`src/rtl/spi_pwm_pkg.sv`:
```
`default_nettype none
// ============================================================================
// Module      : spi_pwm_pkg
// Description : Shared constants, register map and FSM state type for the
//               SPI-controlled PWM register block.
// Revision    : 1.0 - initial release
// ============================================================================
package spi_pwm_pkg;

    localparam logic [7:0]  c_id_value      = 8'hA5;

    // Register map
    localparam logic [2:0]  c_addr_ctrl     = 3'd0;
    localparam logic [2:0]  c_addr_per_l    = 3'd1;
    localparam logic [2:0]  c_addr_per_h    = 3'd2;
    localparam logic [2:0]  c_addr_duty_l   = 3'd3;
    localparam logic [2:0]  c_addr_duty_h   = 3'd4;
    localparam logic [2:0]  c_addr_status   = 3'd5;
    localparam logic [2:0]  c_addr_id       = 3'd6;
    localparam logic [2:0]  c_addr_rsvd     = 3'd7;

    // CTRL bit positions
    localparam int          c_ctrl_en       = 0;
    localparam int          c_ctrl_ext_en   = 1;
    localparam int          c_ctrl_start    = 2;

    // Reset values of the PWM settings
    localparam logic [15:0] c_period_rst    = 16'h00FF;
    localparam logic [15:0] c_duty_rst      = 16'h0080;

    typedef enum logic [1:0] {
        ST_IDLE  = 2'd0,
        ST_CMD   = 2'd1,
        ST_DATA  = 2'd2,
        ST_ABORT = 2'd3
    } state_t;

    // Duty may never exceed the period it is paired with.
    function automatic logic [15:0] sat_duty(input logic [15:0] duty,
                                             input logic [15:0] period);
        return (duty > period) ? period : duty;
    endfunction

endpackage
`default_nettype wire

```
`src/rtl/spi_pwm_ctrl_if.sv`:
```
`default_nettype none
// ============================================================================
// Module      : spi_pwm_ctrl_if
// Description : Byte-level link between an SPI slave shifter and the
//               register block (chip-select, received byte, reply byte).
// Revision    : 1.0 - initial release
// ============================================================================
interface spi_pwm_ctrl_if;
    logic       cs_active;
    logic       rx_valid;
    logic [7:0] rx_byte;
    logic [7:0] tx_byte;

    modport master (output cs_active, output rx_valid, output rx_byte, input  tx_byte);
    modport slave  (input  cs_active, input  rx_valid, input  rx_byte, output tx_byte);
endinterface
`default_nettype wire

```
`src/rtl/spi_pwm_ctrl_sync_rise.sv`:
```
`default_nettype none
// ============================================================================
// Module      : sync_rise
// Description : Two-flop synchroniser for an asynchronous input followed by
//               a rising-edge detector producing a one-cycle pulse.
// Revision    : 1.0 - initial release
// ============================================================================
module sync_rise (
    input  logic clk,
    input  logic rst_n,
    input  logic i_async,
    output logic o_rise
);
    // [0],[1] are the metastability chain, [2] holds the previous synced level
    logic [2:0] r_sync;

    // Shift the asynchronous level through the synchroniser chain
    always_ff @(posedge clk or negedge rst_n) begin
        if (!rst_n) begin
            r_sync <= 3'b000;
        end else begin
            r_sync <= {r_sync[1:0], i_async};
        end
    end

    assign o_rise = r_sync[1] & ~r_sync[2];
endmodule
`default_nettype wire

```
`src/rtl/spi_pwm_ctrl.sv`:
```
`default_nettype none
// ============================================================================
// Module      : spi_pwm_ctrl
// Description : SPI byte-protocol register block configuring a PWM core.
//               Command byte selects read/write and start address, data
//               bytes auto-increment the address; period/duty are staged
//               and committed atomically.
// Revision    : 1.0 - initial release
// ============================================================================
module spi_pwm_ctrl
    import spi_pwm_pkg::*;
(
    input  logic           clk,
    input  logic           rst_n,
    spi_pwm_ctrl_if.slave  spi,
    input  logic           pwm_start_ext,
    input  logic           pwm_period_end,
    output logic           pwm_en,
    output logic [15:0]    pwm_period,
    output logic [15:0]    pwm_duty,
    output logic           pwm_start,
    output logic           frame_err
);
    state_t      r_state, w_state_nxt;
    logic        r_cs_prev, r_is_write, r_ctrl_en, r_ctrl_ext, r_pending;
    logic        r_frame_err, r_start;
    logic [2:0]  r_addr, w_rd_addr;
    logic [7:0]  r_tx, w_rd_data;
    logic [15:0] r_stage_per, r_stage_duty, r_period, r_duty;
    logic [15:0] w_stage_per_nxt, w_stage_duty_nxt;
    logic        w_pending_nxt, w_commit, w_ext_rise;

    wire w_cs_rise   = spi.cs_active & ~r_cs_prev;
    wire w_cmd_ok    = (spi.rx_byte[6:3] == 4'd0);
    wire w_cmd_byte  = spi.cs_active & spi.rx_valid & (r_state == ST_CMD);
    wire w_data_byte = spi.cs_active & spi.rx_valid & (r_state == ST_DATA);
    wire w_wr        = w_data_byte & r_is_write;
    wire w_err_set   = w_cmd_byte & ~w_cmd_ok;
    wire w_ctrl_wr   = w_wr & (r_addr == c_addr_ctrl);
    wire w_spi_start = w_ctrl_wr & spi.rx_byte[c_ctrl_start]
                     & (spi.rx_byte[c_ctrl_en] | r_ctrl_en);
    wire w_ext_start = w_ext_rise & r_ctrl_en & r_ctrl_ext;

    sync_rise u_sync_ext (
        .clk     (clk),
        .rst_n   (rst_n),
        .i_async (pwm_start_ext),
        .o_rise  (w_ext_rise)
    );

    // Frame state register
    always_ff @(posedge clk or negedge rst_n) begin
        if (!rst_n) r_state <= ST_IDLE;
        else        r_state <= w_state_nxt;
    end

    // Frame sequencing: chip-select loss always returns to IDLE
    always_comb begin
        w_state_nxt = r_state;
        if (!spi.cs_active) begin
            w_state_nxt = ST_IDLE;
        end else begin
            case (r_state)
                ST_IDLE: if (w_cs_rise) w_state_nxt = ST_CMD;
                ST_CMD: begin
                    if (spi.rx_valid) begin
                        if (w_cmd_ok) w_state_nxt = ST_DATA;
                        else          w_state_nxt = ST_ABORT;
                    end
                end
                default: w_state_nxt = r_state;
            endcase
        end
    end

    // Register readback mux; the command byte addresses directly, data bytes prefetch addr+1
    always_comb begin
        w_rd_addr = (r_state == ST_CMD) ? spi.rx_byte[2:0] : r_addr + 3'd1;
        case (w_rd_addr)
            c_addr_ctrl:   w_rd_data = {6'd0, r_ctrl_ext, r_ctrl_en};
            c_addr_per_l:  w_rd_data = r_stage_per[7:0];
            c_addr_per_h:  w_rd_data = r_stage_per[15:8];
            c_addr_duty_l: w_rd_data = r_stage_duty[7:0];
            c_addr_duty_h: w_rd_data = r_stage_duty[15:8];
            c_addr_status: w_rd_data = {5'd0, r_pending, r_frame_err, r_ctrl_en};
            c_addr_id:     w_rd_data = c_id_value;
            default:       w_rd_data = 8'h00;
        endcase
    end

    // Staging updates and commit decision; a high-byte write with EN clear commits at once
    always_comb begin
        w_stage_per_nxt  = r_stage_per;
        w_stage_duty_nxt = r_stage_duty;
        w_pending_nxt    = r_pending;
        if (w_wr) begin
            case (r_addr)
                c_addr_per_l:  w_stage_per_nxt[7:0]   = spi.rx_byte;
                c_addr_per_h:  begin
                    w_stage_per_nxt[15:8]  = spi.rx_byte;
                    w_pending_nxt          = 1'b1;
                end
                c_addr_duty_l: w_stage_duty_nxt[7:0]  = spi.rx_byte;
                c_addr_duty_h: begin
                    w_stage_duty_nxt[15:8] = spi.rx_byte;
                    w_pending_nxt          = 1'b1;
                end
                default: ;
            endcase
        end
        w_commit = w_pending_nxt & (~r_ctrl_en | pwm_period_end);
    end

    // Address pointer, direction and chip-select edge history
    always_ff @(posedge clk or negedge rst_n) begin
        if (!rst_n) begin
            r_cs_prev  <= 1'b1;
            r_addr     <= 3'd0;
            r_is_write <= 1'b0;
        end else begin
            r_cs_prev <= spi.cs_active;
            if (w_cmd_byte) begin
                r_addr     <= spi.rx_byte[2:0];
                r_is_write <= spi.rx_byte[7];
            end else if (w_data_byte) begin
                r_addr     <= r_addr + 3'd1;
            end
        end
    end

    // CTRL, sticky error flag and start pulse
    always_ff @(posedge clk or negedge rst_n) begin
        if (!rst_n) begin
            r_ctrl_en   <= 1'b0;
            r_ctrl_ext  <= 1'b0;
            r_frame_err <= 1'b0;
            r_start     <= 1'b0;
        end else begin
            if (w_ctrl_wr) begin
                r_ctrl_en  <= spi.rx_byte[c_ctrl_en];
                r_ctrl_ext <= spi.rx_byte[c_ctrl_ext_en];
            end
            if (w_err_set)
                r_frame_err <= 1'b1;
            else if (w_wr && (r_addr == c_addr_status))
                r_frame_err <= 1'b0;
            r_start <= w_spi_start | w_ext_start;
        end
    end

    // Staging registers and committed PWM settings
    always_ff @(posedge clk or negedge rst_n) begin
        if (!rst_n) begin
            r_stage_per  <= c_period_rst;
            r_stage_duty <= c_duty_rst;
            r_period     <= c_period_rst;
            r_duty       <= c_duty_rst;
            r_pending    <= 1'b0;
        end else begin
            r_stage_per  <= w_stage_per_nxt;
            r_stage_duty <= w_stage_duty_nxt;
            r_pending    <= w_commit ? 1'b0 : w_pending_nxt;
            if (w_commit) begin
                r_period <= w_stage_per_nxt;
                r_duty   <= sat_duty(w_stage_duty_nxt, w_stage_per_nxt);
            end
        end
    end

    // Reply byte: meaningful only within read frames, zero elsewhere
    always_ff @(posedge clk or negedge rst_n) begin
        if (!rst_n) begin
            r_tx <= 8'h00;
        end else if (!spi.cs_active) begin
            r_tx <= 8'h00;
        end else if (w_cmd_byte) begin
            r_tx <= (w_cmd_ok && !spi.rx_byte[7]) ? w_rd_data : 8'h00;
        end else if (w_data_byte) begin
            r_tx <= r_is_write ? 8'h00 : w_rd_data;
        end else if (r_state != ST_DATA) begin
            r_tx <= 8'h00;
        end
    end

    assign spi.tx_byte = r_tx;
    assign pwm_en      = r_ctrl_en;
    assign pwm_period  = r_period;
    assign pwm_duty    = r_duty;
    assign pwm_start   = r_start;
    assign frame_err   = r_frame_err;
endmodule
`default_nettype wire

```
`src/flat_wrapper.sv`:
```
// flat-port wrapper written by rule: the top's interface ports become plain ports
module spi_pwm_ctrl_flat import spi_pwm_pkg::*;
  (clk, rst_n, pwm_start_ext, pwm_period_end, pwm_en, pwm_period, pwm_duty, pwm_start, frame_err, spi_cs_active, spi_rx_valid, spi_rx_byte, spi_tx_byte);
  spi_pwm_ctrl_if spi_i ();
  input  logic clk;
  input  logic rst_n;
  input  logic pwm_start_ext;
  input  logic pwm_period_end;
  output logic pwm_en;
  output logic [15:0] pwm_period;
  output logic [15:0] pwm_duty;
  output logic pwm_start;
  output logic frame_err;
  input wire logic [$bits(spi_i.cs_active)-1:0] spi_cs_active;
  input wire logic [$bits(spi_i.rx_valid)-1:0] spi_rx_valid;
  input wire logic [$bits(spi_i.rx_byte)-1:0] spi_rx_byte;
  output wire logic [$bits(spi_i.tx_byte)-1:0] spi_tx_byte;
  assign spi_i.cs_active = spi_cs_active;
  assign spi_i.rx_valid = spi_rx_valid;
  assign spi_i.rx_byte = spi_rx_byte;
  assign spi_tx_byte = spi_i.tx_byte;
  spi_pwm_ctrl u_core (.clk(clk), .rst_n(rst_n), .spi(spi_i), .pwm_start_ext(pwm_start_ext), .pwm_period_end(pwm_period_end), .pwm_en(pwm_en), .pwm_period(pwm_period), .pwm_duty(pwm_duty), .pwm_start(pwm_start), .frame_err(frame_err));
endmodule
```
`config.mk`:
```
export PLATFORM = ihp-sg13g2
export DESIGN_NAME = spi_pwm_ctrl_flat
export DESIGN_NICKNAME = d
export VERILOG_FILES = /design/src/rtl/spi_pwm_pkg.sv /design/src/rtl/spi_pwm_ctrl_if.sv /design/src/rtl/spi_pwm_ctrl_sync_rise.sv /design/src/rtl/spi_pwm_ctrl.sv /design/src/flat_wrapper.sv
export SDC_FILE = /design/constraint.sdc
export NUM_CORES = 1
export LEC_CHECK = 0
export BUFFER_PORTS_ARGS = -buffer_cell sg13g2_buf_2
export CAP_MARGIN = 20
export CELL_PAD_IN_SITES_DETAIL_PLACEMENT = 0
export CELL_PAD_IN_SITES_GLOBAL_PLACEMENT = 1
export CORE_MARGIN = 18
export CORE_UTILIZATION = 52
export DETAILED_ROUTE_END_ITERATION = 16
export PLACE_DENSITY_LB_ADDON = 0.1
export REMOVE_ABC_BUFFERS = 1
export SYNTH_ARGS = -nofsm -noshare
export SYNTH_HDL_FRONTEND = slang
export SYNTH_SLANG_ARGS = --single-unit
```
`constraint.sdc`:
```
create_clock -name clk -period 7.5 [get_ports clk]
set_clock_uncertainty 0.2 [all_clocks]
set_input_delay 1.125 -clock clk [delete_from_list [all_inputs] [get_ports clk]]
set_output_delay 1.125 -clock clk [all_outputs]
set_load 0.01 [all_outputs]
```
[Word level (Yosys, flattened, before mapping)]
Index checks and enable logic that the tools add are counted.
Storage, ports and cells
  flip-flop bits (word level): 87
  latch bits: 0
  bits in writable memories: 0
  ROM bits: 0
  input port bits: 14
  output and inout port bits: 43
  memories kept: 0
Operators by class
  $add $sub $neg: 1
  multipliers: 0
  divide/modulo/power cells: 0
  order comparisons: 1
  equality and inequality tests: 18
  shift operators: 0
  multiplexer cells: 27
  bitwise operators: 20
  reduce and logical (&&, ||, !) cells: 11
Operators with widths (count)
  two-way mux 8 bit: 10
  one-hot mux 8 bit (7 select lines): 1
  two-way mux 16 bit: 3
  greater-than comparator 16 bit: 1
  == test 3 bit, second input constant: 5
  AND 1 bit: 13
  == test 3 x 2 -> 1 bit, second input constant: 4
  two-way mux 3 bit: 3
  == test 3 x 1 -> 1 bit, second input constant: 2
  logical NOT 3 bit: 2
  two-way mux 1 bit: 6
  two-way mux 2 bit: 3
  logical NOT 4 bit: 1
  inequality test 4 x 1 -> 1 bit, second input constant: 1
  inverter 1 bit: 4
  one-hot mux 2 bit (2 select lines): 1
  nonzero test 2 bit: 2
  adder 3 x 1 -> 3 bit, second input constant: 1
  inequality test 3 x 1 -> 1 bit, second input constant: 1
  inequality test 3 x 2 -> 1 bit, second input constant: 1
  inequality test 3 bit, second input constant: 1
  OR 1 bit: 3
  AND reduction 3 bit: 1
  == test 2 x 1 -> 1 bit, second input constant: 1
  6 further kinds: 7

[Logic depth before layout (Yosys ltp)]
Gate-level depths: netlist of the first run.
  word-level depth: 8
  mapped depth: 17
  depth with buffers taken out: 12

[Cells and area by module]
A second synthesis of the first run with hierarchy kept.
Unflattened totals
  cell total of the unflattened synthesis: 517
  area, all modules: 8563.1 um^2
Modules (own cells, without submodules)
  spi_pwm_ctrl: instances 1, cells an instance 513, area each 8403.5 um^2, seq. area each 4115.1 um^2
  sync_rise: instances 1, cells an instance 4, area each 159.7 um^2, seq. area each 147.0 um^2

[Worst setup path after synthesis of the first run]
Ideal clock, no wire load.
  path kind: input -> register
  from: input port spi_rx_valid
  to: register u_core.r_duty[14] (netlist: u_core.pwm_duty[14])
  setup time: 0.122 ns
  arrival: 2.858 ns
  required time: 7.178 ns
  slack: 4.320 ns
  cell stages on the path: 14
  path buffers: 4
  path through: nand2_1 > buf_8 > nor4_2 > mux2_2 > buf_8 > a221oi_1 > nor4_2 > nor3_1 > a221oi_1 > o21ai_1 > buf_4 > buf_16 > mux2_1 > mux2_1
Between the ends
  word-level cells in the longest chain between the ends: 6
RTL lines
  from (decl): RTL line flat_wrapper.sv:15  | input wire logic [$bits(spi_i.rx_valid)-1:0] spi_rx_valid;
  AND 1 bit (2 in a row): RTL line spi_pwm_ctrl.sv:36  | wire w_data_byte = spi.cs_active & spi.rx_valid & (r_state == ST_DATA);
  AND 1 bit: RTL line spi_pwm_ctrl.sv:37  | wire w_wr = w_data_byte & r_is_write;
  two-way mux 16 bit: RTL line spi_pwm_ctrl.sv:96  | if (w_wr) begin
  named net u_core.w_stage_per_nxt[9]: RTL line spi_pwm_ctrl.sv:30  | logic [15:0] w_stage_per_nxt, w_stage_duty_nxt;
  greater-than comparator 16 bit: RTL line spi_pwm_pkg.sv:41  | return (duty > period) ? period : duty;
  two-way mux 16 bit: RTL line spi_pwm_pkg.sv:41
  to (signal assigned): RTL line spi_pwm_ctrl.sv:157  | r_duty <= c_duty_rst;
  to (signal assigned): RTL line spi_pwm_ctrl.sv:165  | r_duty <= sat_duty(w_stage_duty_nxt, w_stage_per_nxt);
  to (decl): RTL line spi_pwm_ctrl.sv:29  | logic [15:0] r_stage_per, r_stage_duty, r_period, r_duty;
The timed path passes the listed nets, and every way through them passes these cells.
A chain may end at the register's enable or synchronous reset.

[Worst setup path after layout of the first run]
  from: input port spi_rx_valid
  to: register u_core.r_duty[3] (netlist: u_core.pwm_duty[3])
Between the ends
  word-level cells in the longest chain between the ends: 6
RTL lines (RTL line)
  AND 1 bit (*) (2 in a row): spi_pwm_ctrl.sv:36
  AND 1 bit (*): spi_pwm_ctrl.sv:37
  two-way mux 16 bit: spi_pwm_ctrl.sv:96
  greater-than comparator 16 bit: spi_pwm_pkg.sv:41
  two-way mux 16 bit: spi_pwm_pkg.sv:41
Every way passes the cells marked *; elsewhere a longest branch is shown, timed or not.

==> results of run 1 <==
## cells by family after synthesis
logic type / after synthesis
AO/OA/AOI/OAI: 106
XOR/XNOR: 26
buffers and inverters: 88
flip-flops: 87
multiplexers: 64
AND/OR/NAND/NOR: 154
## metrics by stage
step | util | hold WS, ps | std cells | worst slack [ps] | power [mW]
CTS | 0.574 | 13.4 | 606 | 3530 | 1.28
global placement | 0.547 | -11.3 | 579 | 3300 | 0.982
finish | 0.574 | 12.7 | 606 | 3480 | 1.27
global route | 0.574 | 24.3 | 606 | 3310 | 1.33
floorplan | - | -16.4 | 485 | 3660 | 0.898
detailed placement | 0.547 | -10.3 | 579 | 3180 | 0.986
## where the power goes
group | switching [mW] | internal, mW
clock | 0.123 | 0.164
combinational | 0.153 | 0.117
sequential | 0.0281 | 0.683
## cells in the final DEF (no fill, tap or decap), drive strengths merged, types with 4 or more instances in the layout
cell	count
a21oi	28
a221oi	6
a22oi	18
and2	5
buf	111
dfrbpq	87
inv	57
mux2	64
nand2	45
nand2b	11
nand3	6
nand4	4
nor2	39
nor2b	13
nor3	14
nor4	7
o21ai	51
or2	4
xnor2	19
xor2	7
## area by class of cell
cell class / count / share of cell area
sequential: 87 / 0.438
multi-input combinational: 350 / 0.407
timing repair buffer: 95 / 0.0822
clock buffer: 17 / 0.0402
inverter: 48 / 0.0276
clock inverter: 9 / 0.00503
## per-layer routing
layer	track usage	part of all wire	routed length [um]	vias to the layer above
Metal4	0.000963	0.028	490	0
Metal5	0	0	0	-
Metal2	0.205	0.51	8790	1809
Metal3	0.138	0.46	7920	83
Metal1	-	-	-	1994
## worst max-delay path by stage
stage,start,end,cells after the start
finish,spi_rx_valid,u_core.pwm_duty[3]$_DFFE_PN0P_,14
global route,spi_cs_active,u_core.pwm_duty[0]$_DFFE_PN0P_,14
CTS,spi_rx_valid,u_core.pwm_duty[6]$_DFFE_PN0P_,14
detailed placement,spi_rx_valid,u_core.pwm_duty[3]$_DFFE_PN0P_,14
global placement,spi_rx_valid,u_core.pwm_duty[0]$_DFFE_PN0P_,14
floorplan,spi_rx_valid,u_core.pwm_duty[0]$_DFFE_PN0P_,10
## state kept, by name, indices dropped and copies added (netlist names), 2 cells and up
| name | flops |
|---|---|
| u_core.r_addr | 3 |
| u_core.r_state | 2 |
| u_core.u_sync_ext.r_sync | 3 |
| u_core.r_stage_per | 16 |
| u_core.spi.tx_byte | 8 |
| u_core.pwm_period | 16 |
| u_core.r_stage_duty | 16 |
| u_core.pwm_duty | 16 |
## synth_stat cells, types with 6 or more instances
master and instances:
sg13g2_xor2_1 7, sg13g2_nor2b_1 11, sg13g2_nand3_1 6, sg13g2_a21oi_1 27, sg13g2_dfrbpq_1 87, sg13g2_o21ai_1 51
sg13g2_inv_1 46, sg13g2_nor2_1 39, sg13g2_nor3_1 13, sg13g2_mux2_1 53, sg13g2_buf_1 17, sg13g2_mux2_2 11
sg13g2_a221oi_1 6, sg13g2_a22oi_1 18, sg13g2_nand2_1 45, sg13g2_xnor2_1 19, sg13g2_buf_8 11, sg13g2_nand2b_1 10
## critical path: stages
cell	delay, ps
sg13g2_buf_2	70
sg13g2_nand2_1	70
sg13g2_buf_1	170
sg13g2_nor4_2	350
sg13g2_buf_1	270
sg13g2_mux2_2	260
sg13g2_xnor2_1	80
sg13g2_nand4_1	250
sg13g2_nor2_1	110
sg13g2_a221oi_1	120
sg13g2_o21ai_1	510
sg13g2_buf_1	320
sg13g2_mux2_1	210
sg13g2_mux2_1	110
## what timing repair did
action                     in CTS  in global routing
setup endpoints to repair       0                  0
hold buffers                    1                  0
hold endpoints to repair        1                  0
==> flow_summary.yaml, run 1 <==
run_status:
  status: "finished with violations"
  failed_checks: "fanout limit"
yosys:
  synth-compound-area-share: 0.114
  synth_ff_type: "sg13g2_dfrbpq_1"
  ys_seq_area_frac: 0.465
  synth_comb_area_leader: "simple AND/OR/NAND/NOR gates"
  synth.area.top_cells: "sg13g2_dfrbpq_1, sg13g2_mux2_1, sg13g2_o21ai_1"
  synth_warnings: 1
  synth-seq-cells: 87
  leading_area_contributor_after_synthesis: "sg13g2_dfrbpq_1"
  synthSimpleGateAreaFrac: 0.149
  synth_xor_area_frac: 0.0412
  netlist_instances: 525
  syn_area_mm2: 0.00916
  post_synth.cell_area_avg_um2: 17.4
  synthMuxAreaShare: 0.129
  yosys.cell_types.count: 37
  synth_top_area_share: 0.465
cts:
  clkTransAtPathRegs_ps: 40
  post_cts_setup_buffer_count: 0
  numCtsBuffers: 17
  clock_tree_from_tritoncts: "done"
  cts.htree.levels: 4
  root_buffer: "sg13g2_buf_4"
  clk_latency_ps: 340
  tritoncts_num_sinks: 87
  postCtsResizedCells: 0
  ctsLongestPathBuffers: 2
timing:
  report.final.hold_viol_count: 0
  grt_setup_unrepaired: "false"
  fanout_violations: 1
  worst_max_slew_pin_slew_ps: 599
  post-route-period-util: 0.537
  max_clock_freq_mhz: 248
  finalSetupViolations: 0
  post-route-min-period_ps: 4020
  slew-limit-headroom: 0.761
  final-max-slew-violation-count: 0
  fin_tns_setup_ps: 0
worst_hold_path:
  timing.hold.worst.class: "reg -> reg"
  min_delay_path_depth: 0
  hold-path-endpoint: "u_core.u_sync_ext.r_sync[2]$_DFF_PN0_"
  worstHoldStart: "u_core.u_sync_ext.r_sync[1]$_DFF_PN0_"
floorplan:
  std_cell_rows: 34
  floorplan.io_pins: 57
  initial_core_util: 0.540
  die-width_um: 169
  die_area_mm2: 0.0285
  core_mm2: 0.0170
  die_height_um: 169
  tapcells_inserted: 0
drt:
  routed_via_density: 6.41
  postRouteAntennaNets: 0
  route.detailed.drc: 0
  route.vias.total: 3886
  drt-initial-drc-count: 187
  drt_pass1_iterations: 4
  finalWirelength_mm: 17.2
  routed_wire_length_per_instance_um: 28.4
worst_setup_path:
  critPathRequiredTime_ps: 7520
  worstSetupStartpointType: "primary input"
  rr_worst_depth: 13
  worstReg2RegEnd: "u_core.pwm_duty[3]$_DFFE_PN0P_"
  critical_path.endpoint_type: "flop"
  arrival_ps: 4040
  crit-reg2reg-launch: "u_core.r_is_write$_DFFE_PN0P_"
  path_max_fanout: 8
  crit_type: "in -> reg"
  rrSetupSlack_ps: 4010
global_route:
  antenna_violations_before_repair: 0
  track_usage: 0.0840
  grt_first_pass_wirelength_mm: 26.9
  grt_max_degree: 17
  total_congestion_overflow: 0
  number_of_global_route_vias_before_repair: 3954
finish:
  postLayoutCellArea_mm2: 0.00974
  drive_above_1_share: 0.160
  antenna_cells_inserted: 0
  nNetsFinal: 613
  flow.area_growth_from_synthesis_pct: 6.36
  multi_input_comb_area_mm2: 0.00397
  fill_cells: 922
  final-seq-area_mm2: 0.00426
place:
  routabilityCongestion: 0.483
  io_buffers: 56
  placed_area_mm2: 0.00928
  post-dp-hpwl_mm: 13.5
flow_run:
  cap_viol_max_count: 0
power_and_ir_drop:
  power.leakage_nw: 505
  vdd.ir_drop.worst_v: 0.00160
  power.density_cell_area_mw_per_mm2: 130
No activity file was read; power rests on OpenSTA's default activity.
==> inputs of run 2 (changes only) <==
- CORE_UTILIZATION: 52 -> 43
- clock period: 7.5 -> 3.45 ns (I/O delays scaled with it)
==> flow_summary.yaml, run 2 (synthesized netlist as in run 1, its figures left out) <==
cts:
  clock_tree_from_tritoncts: "done"
  tritoncts_num_sinks: 87
  clkTransAtPathRegs_ps: 30
  numCtsBuffers: 17
  postCtsHoldBufs: 1
  clk_latency_ps: 300
  post_cts_setup_buffer_count: 0
  cts.htree.levels: 4
  ctsLongestPathBuffers: 2
  root_buffer: "sg13g2_buf_8"
  postCtsResizedCells: 0
place:
  io_buffers: 56
  post-dp-hpwl_mm: 14.2
  routabilityCongestion: 0.486
floorplan:
  die_height_um: 182
  die_area_mm2: 0.0331
  tapcells_inserted: 0
  std_cell_rows: 38
  floorplan.io_pins: 57
  die-width_um: 182
  initial_core_util: 0.438
  core_mm2: 0.0209
worst_setup_path:
  arrival_ps: 2860
  crit_type: "reg -> reg"
  crit-reg2reg-launch: "u_core.r_addr[2]$_DFFE_PN0P_"
  worstSetupStartpointType: "flop"
  critPathRequiredTime_ps: 3430
  critical_path.endpoint: "u_core.pwm_duty[7]$_DFFE_PN1P_"
  crit_path_launch: "u_core.r_addr[2]$_DFFE_PN0P_"
  rrSetupSlack_ps: 570
  critical_path.endpoint_type: "flop"
  path_max_fanout: 8
  worstReg2RegEnd: "u_core.pwm_duty[7]$_DFFE_PN1P_"
  rr_worst_depth: 12
global_route:
  number_of_global_route_vias_before_repair: 4146
  track_usage: 0.0767
  total_congestion_overflow: 0
  grt_first_pass_wirelength_mm: 28.3
  grt_max_degree: 17
  antenna_violations_before_repair: 0
run_status:
  status: "finished with violations"
  failed_checks: "fanout limit"
timing:
  report.final.hold_viol_count: 0
  final-max-slew-violation-count: 0
  finalSetupViolations: 0
  hold-worst-slack_ps: 25.8
  worst_max_slew_pin_slew_ps: 590
  slew-limit-headroom: 0.765
  max_clock_freq_mhz: 347
  grt_setup_unrepaired: "false"
  fanout_violations: 1
  fin_tns_setup_ps: 0
  post-route-min-period_ps: 2880
  post-route-period-util: 0.836
flow_run:
  cap_viol_max_count: 0
finish:
  flow.area_growth_from_synthesis_pct: 10.6
  antenna_cells_inserted: 0
  nNetsFinal: 616
  final_common_cell: "sg13g2_dfrbpq_1"
  layout_common_cells: "sg13g2_dfrbpq_1, sg13g2_buf_2, sg13g2_inv_1"
  final_util: 0.485
  fill_cells: 1237
  drive_above_1_share: 0.164
drt:
  routed_length_on_metal4_um: 251
  drt_pass1_iterations: 4
  routedLengthmetal2_mm: 9.18
  postRouteAntennaNets: 0
  route.vias.total: 3905
  metal3RoutedLength_mm: 8.84
  routed_via_density: 6.41
  route.detailed.drc: 0
  finalWirelength_mm: 18.3
  routed_wire_length_per_instance_um: 30.0
  drt-initial-drc-count: 217
power_and_ir_drop:
  vdd.ir_drop.worst_v: 0.0123
  power.density_cell_area_mw_per_mm2: 313
  power.leakage_nw: 729
worst_hold_path:
  timing.hold.worst.class: "reg -> reg"
## run 2: cell types whose count changed in the layout (fill, tap and decap cells not counted), sizes merged
cell,previous run,this run
buf,111,114
## run 2: layer usage
metal	part of all wire	GRT usage	vias to the layer above
Metal1	-	-	2005
Metal2	0.50	0.179	1842
Metal3	0.48	0.132	56
Metal4	0.014	0.000817	2
Metal5	0.00060	0	-
## run 2: final cells by class
| class | instances | area, um2 | share of cell area |
|---|---|---|---|
| Sequential cell | 87 | 4260 | 0.421 |
| Multi-Input combinational cell | 350 | 3970 | 0.392 |
| Timing Repair Buffer | 98 | 827 | 0.0817 |
| Clock buffer | 17 | 749 | 0.0740 |
| Inverter | 48 | 269 | 0.0265 |
| Clock inverter | 9 | 49.0 | 0.00484 |
## run 2: critical path, cell delays in order, from the launching register on
cell and delay [ps]:
sg13g2_dfrbpq_1 250, sg13g2_nand3b_1 260, sg13g2_nor4_2 370, sg13g2_buf_1 270, sg13g2_mux2_1 250, sg13g2_or2_1 120
sg13g2_a21oi_1 90, sg13g2_o21ai_1 120, sg13g2_a221oi_1 210, sg13g2_o21ai_1 120, sg13g2_buf_1 210, sg13g2_mux2_1 170
sg13g2_mux2_1 110
## run 2: stage by stage
| step | total power [mW] | cells | setup WS [ps] | cell area (um2) |
|---|---|---|---|---|
| finish | 3.17 | 609 | 567 | 10100 |
| global route | 3.31 | 609 | 266 | 10100 |
| CTS | 3.19 | 609 | 474 | 10100 |
| detailed placement | 2.15 | 582 | 305 | 9310 |
| global placement | 2.15 | 582 | 297 | 9310 |
| floorplan | 1.95 | 485 | 219 | 8500 |
## run 2: how the worst min path moves through the flow
stage / start / end / cells past startpoint
after CTS: u_core.u_sync_ext.r_sync[1]$_DFF_PN0_ / u_core.u_sync_ext.r_sync[2]$_DFF_PN0_ / 0
after global routing: u_core.u_sync_ext.r_sync[1]$_DFF_PN0_ / u_core.u_sync_ext.r_sync[2]$_DFF_PN0_ / 0
after global placement: u_core.u_sync_ext.r_sync[0]$_DFF_PN0_ / u_core.u_sync_ext.r_sync[1]$_DFF_PN0_ / 0
after detailed placement: u_core.u_sync_ext.r_sync[0]$_DFF_PN0_ / u_core.u_sync_ext.r_sync[1]$_DFF_PN0_ / 0
after floorplan: u_core.u_sync_ext.r_sync[0]$_DFF_PN0_ / u_core.u_sync_ext.r_sync[1]$_DFF_PN0_ / 0
final: u_core.u_sync_ext.r_sync[1]$_DFF_PN0_ / u_core.u_sync_ext.r_sync[2]$_DFF_PN0_ / 0
## run 2: power breakdown
group	switching (mW)	internal (mW)
sequential	0.0592	1.49
combinational	0.341	0.256
clock	0.321	0.702
==> inputs of run 3 (changes only) <==
- clock period: 3.45 -> 2.5 ns (I/O delays scaled with it)
==> flow_summary.yaml, run 3 (synthesized netlist as in run 1, its figures left out) <==
run_status:
  status: "finished with violations"
  failed_checks: "fanout limit"
worst_setup_path:
  critPathRequiredTime_ps: 2480
  cell_by_cell_trace_of_the_critical_path: "buf_1 > nand3b_1 > or4_1 > buf_1 > mux2_1 > a221oi_1 > nor3_1 > o21ai_1 > a21oi_1 > o21ai_1 > buf_4 > mux2_1 > mux2_1"
  timing.critical_path.mode_cell: "sg13g2_mux2_1"
  worstReg2RegEnd: "u_core.pwm_duty[0]$_DFFE_PN0P_"
  max_stage_delay_ps: 250
  rrSetupSlack_ps: 30
  crit-reg2reg-launch: "u_core.r_addr[2]$_DFFE_PN0P_"
  critical_path.endpoint_type: "flop"
  path_max_fanout: 7
  crit_type: "reg -> reg"
  critPathTopFamily: "buffers and inverters"
  arrival_ps: 2450
  worstSetupStartpointType: "flop"
  rr_worst_depth: 13
  path_buf_inv: 3
  critical_path.slowest_cell: "sg13g2_or4_1"
drt:
  postRouteAntennaNets: 0
  routed_wire_length_per_instance_um: 28.0
  drt-initial-drc-count: 190
  route.vias.total: 4215
  drt_pass1_iterations: 4
  routed_via_density: 6.06
  route.detailed.drc: 0
  finalWirelength_mm: 19.5
power_and_ir_drop:
  power.leakage_nw: 687
  power.density_cell_area_mw_per_mm2: 410
  vdd.ir_drop.worst_v: 0.00722
  totalPowerFinal_mw: 4.46
timing:
  grt_setup_unrepaired: "true"
  post-route-period-util: 0.987
  final-max-slew-violation-count: 0
  worst_slack_ps: 32.5
  report.final.hold_viol_count: 0
  slew-limit-headroom: 0.796
  max_clock_freq_mhz: 405
  fanout_violations: 1
  hold-worst-slack_ps: 23.6
  worst_max_slew_pin_slew_ps: 511
  finalSetupViolations: 0
  post-route-min-period_ps: 2470
  fin_tns_setup_ps: 0
cts:
  tritoncts_num_sinks: 87
  cts.htree.levels: 4
  ctsLongestPathBuffers: 2
  numCtsBuffers: 17
  clock_tree_from_tritoncts: "done"
  clkTransAtPathRegs_ps: 30
  clk_latency_ps: 300
  root_buffer: "sg13g2_buf_8"
global_route:
  total_congestion_overflow: 0
  antenna_violations_before_repair: 0
  number_of_global_route_vias_before_repair: 4522
  grt_first_pass_wirelength_mm: 30.7
  track_usage: 0.0823
  grt_max_degree: 17
floorplan:
  tapcells_inserted: 0
  die-width_um: 182
  initial_core_util: 0.438
  die_height_um: 182
  core_mm2: 0.0209
  die_area_mm2: 0.0331
  std_cell_rows: 38
  floorplan.io_pins: 57
finish:
  antenna_cells_inserted: 0
  final_common_cell: "sg13g2_buf_1"
  drive_above_1_share: 0.174
  layout_common_cells: "sg13g2_buf_1, sg13g2_dfrbpq_1, sg13g2_buf_2"
  final_util: 0.520
  instances_no_fill: 696
  fill_cells: 1228
  postLayoutCellArea_mm2: 0.0109
  flow.area_growth_from_synthesis_pct: 18.5
  nNetsFinal: 703
worst_hold_path:
  min_delay_path_depth: 0
  worstHoldStart: "u_core.u_sync_ext.r_sync[1]$_DFF_PN0_"
  hold-path-endpoint: "u_core.u_sync_ext.r_sync[2]$_DFF_PN0_"
  timing.hold.worst.class: "reg -> reg"
place:
  placed_area_mm2: 0.00996
  dp_slack_ps: -230
  io_buffers: 56
  place.detailed.instances: 665
  routabilityCongestion: 0.482
  post-dp-hpwl_mm: 15.4
flow_run:
  cap_viol_max_count: 0
[run 3: power breakdown]
part	internal [mW]	switching [mW]
sequential	2.06	0.0772
clock	0.968	0.445
combinational	0.402	0.506
[run 3: per-layer routing]
metal | global-route usage | wire [um] | vias up
Metal4 | 0.000136 | 600 | 2
Metal2 | 0.203 | 10000 | 1947
Metal3 | 0.134 | 8840 | 85
Metal1 | - | - | 2181
Metal5 | 0 | 45 | -
[run 3: area by class of cell]
type | count | area, um2 | share of cell area
clock buffer | 17 | 749 | 0.0690
clock inverter | 9 | 49.0 | 0.00451
inverter | 48 | 270 | 0.0249
multi-input combinational | 350 | 3980 | 0.366
sequential | 87 | 4270 | 0.393
timing repair buffer | 185 | 1540 | 0.142
[run 3: worst max path at each step]
stage	startpoint	endpoint	depth (start not counted)
2_1_floorplan	spi_rx_valid	u_core.pwm_duty[0]$_DFFE_PN0P_	10
3_3_place_gp	spi_rx_valid	u_core.pwm_duty[5]$_DFFE_PN0P_	15
3_5_place_dp	spi_rx_valid	u_core.pwm_duty[7]$_DFFE_PN1P_	17
4_1_cts	u_core.r_is_write$_DFFE_PN0P_	u_core.pwm_duty[7]$_DFFE_PN1P_	14
5_1_grt	u_core.r_addr[1]$_DFFE_PN0P_	u_core.pwm_duty[0]$_DFFE_PN0P_	14
6_report	u_core.r_addr[2]$_DFFE_PN0P_	u_core.pwm_duty[0]$_DFFE_PN0P_	13
[run 3: timing repair]
action	4_1_cts	5_1_grt
pin swaps	5	2
endpoints found under the setup margin	14	15
hold buffers	2	0
gates resized for setup	4	7
setup buffers	1	4
hold endpoints to repair	2	0
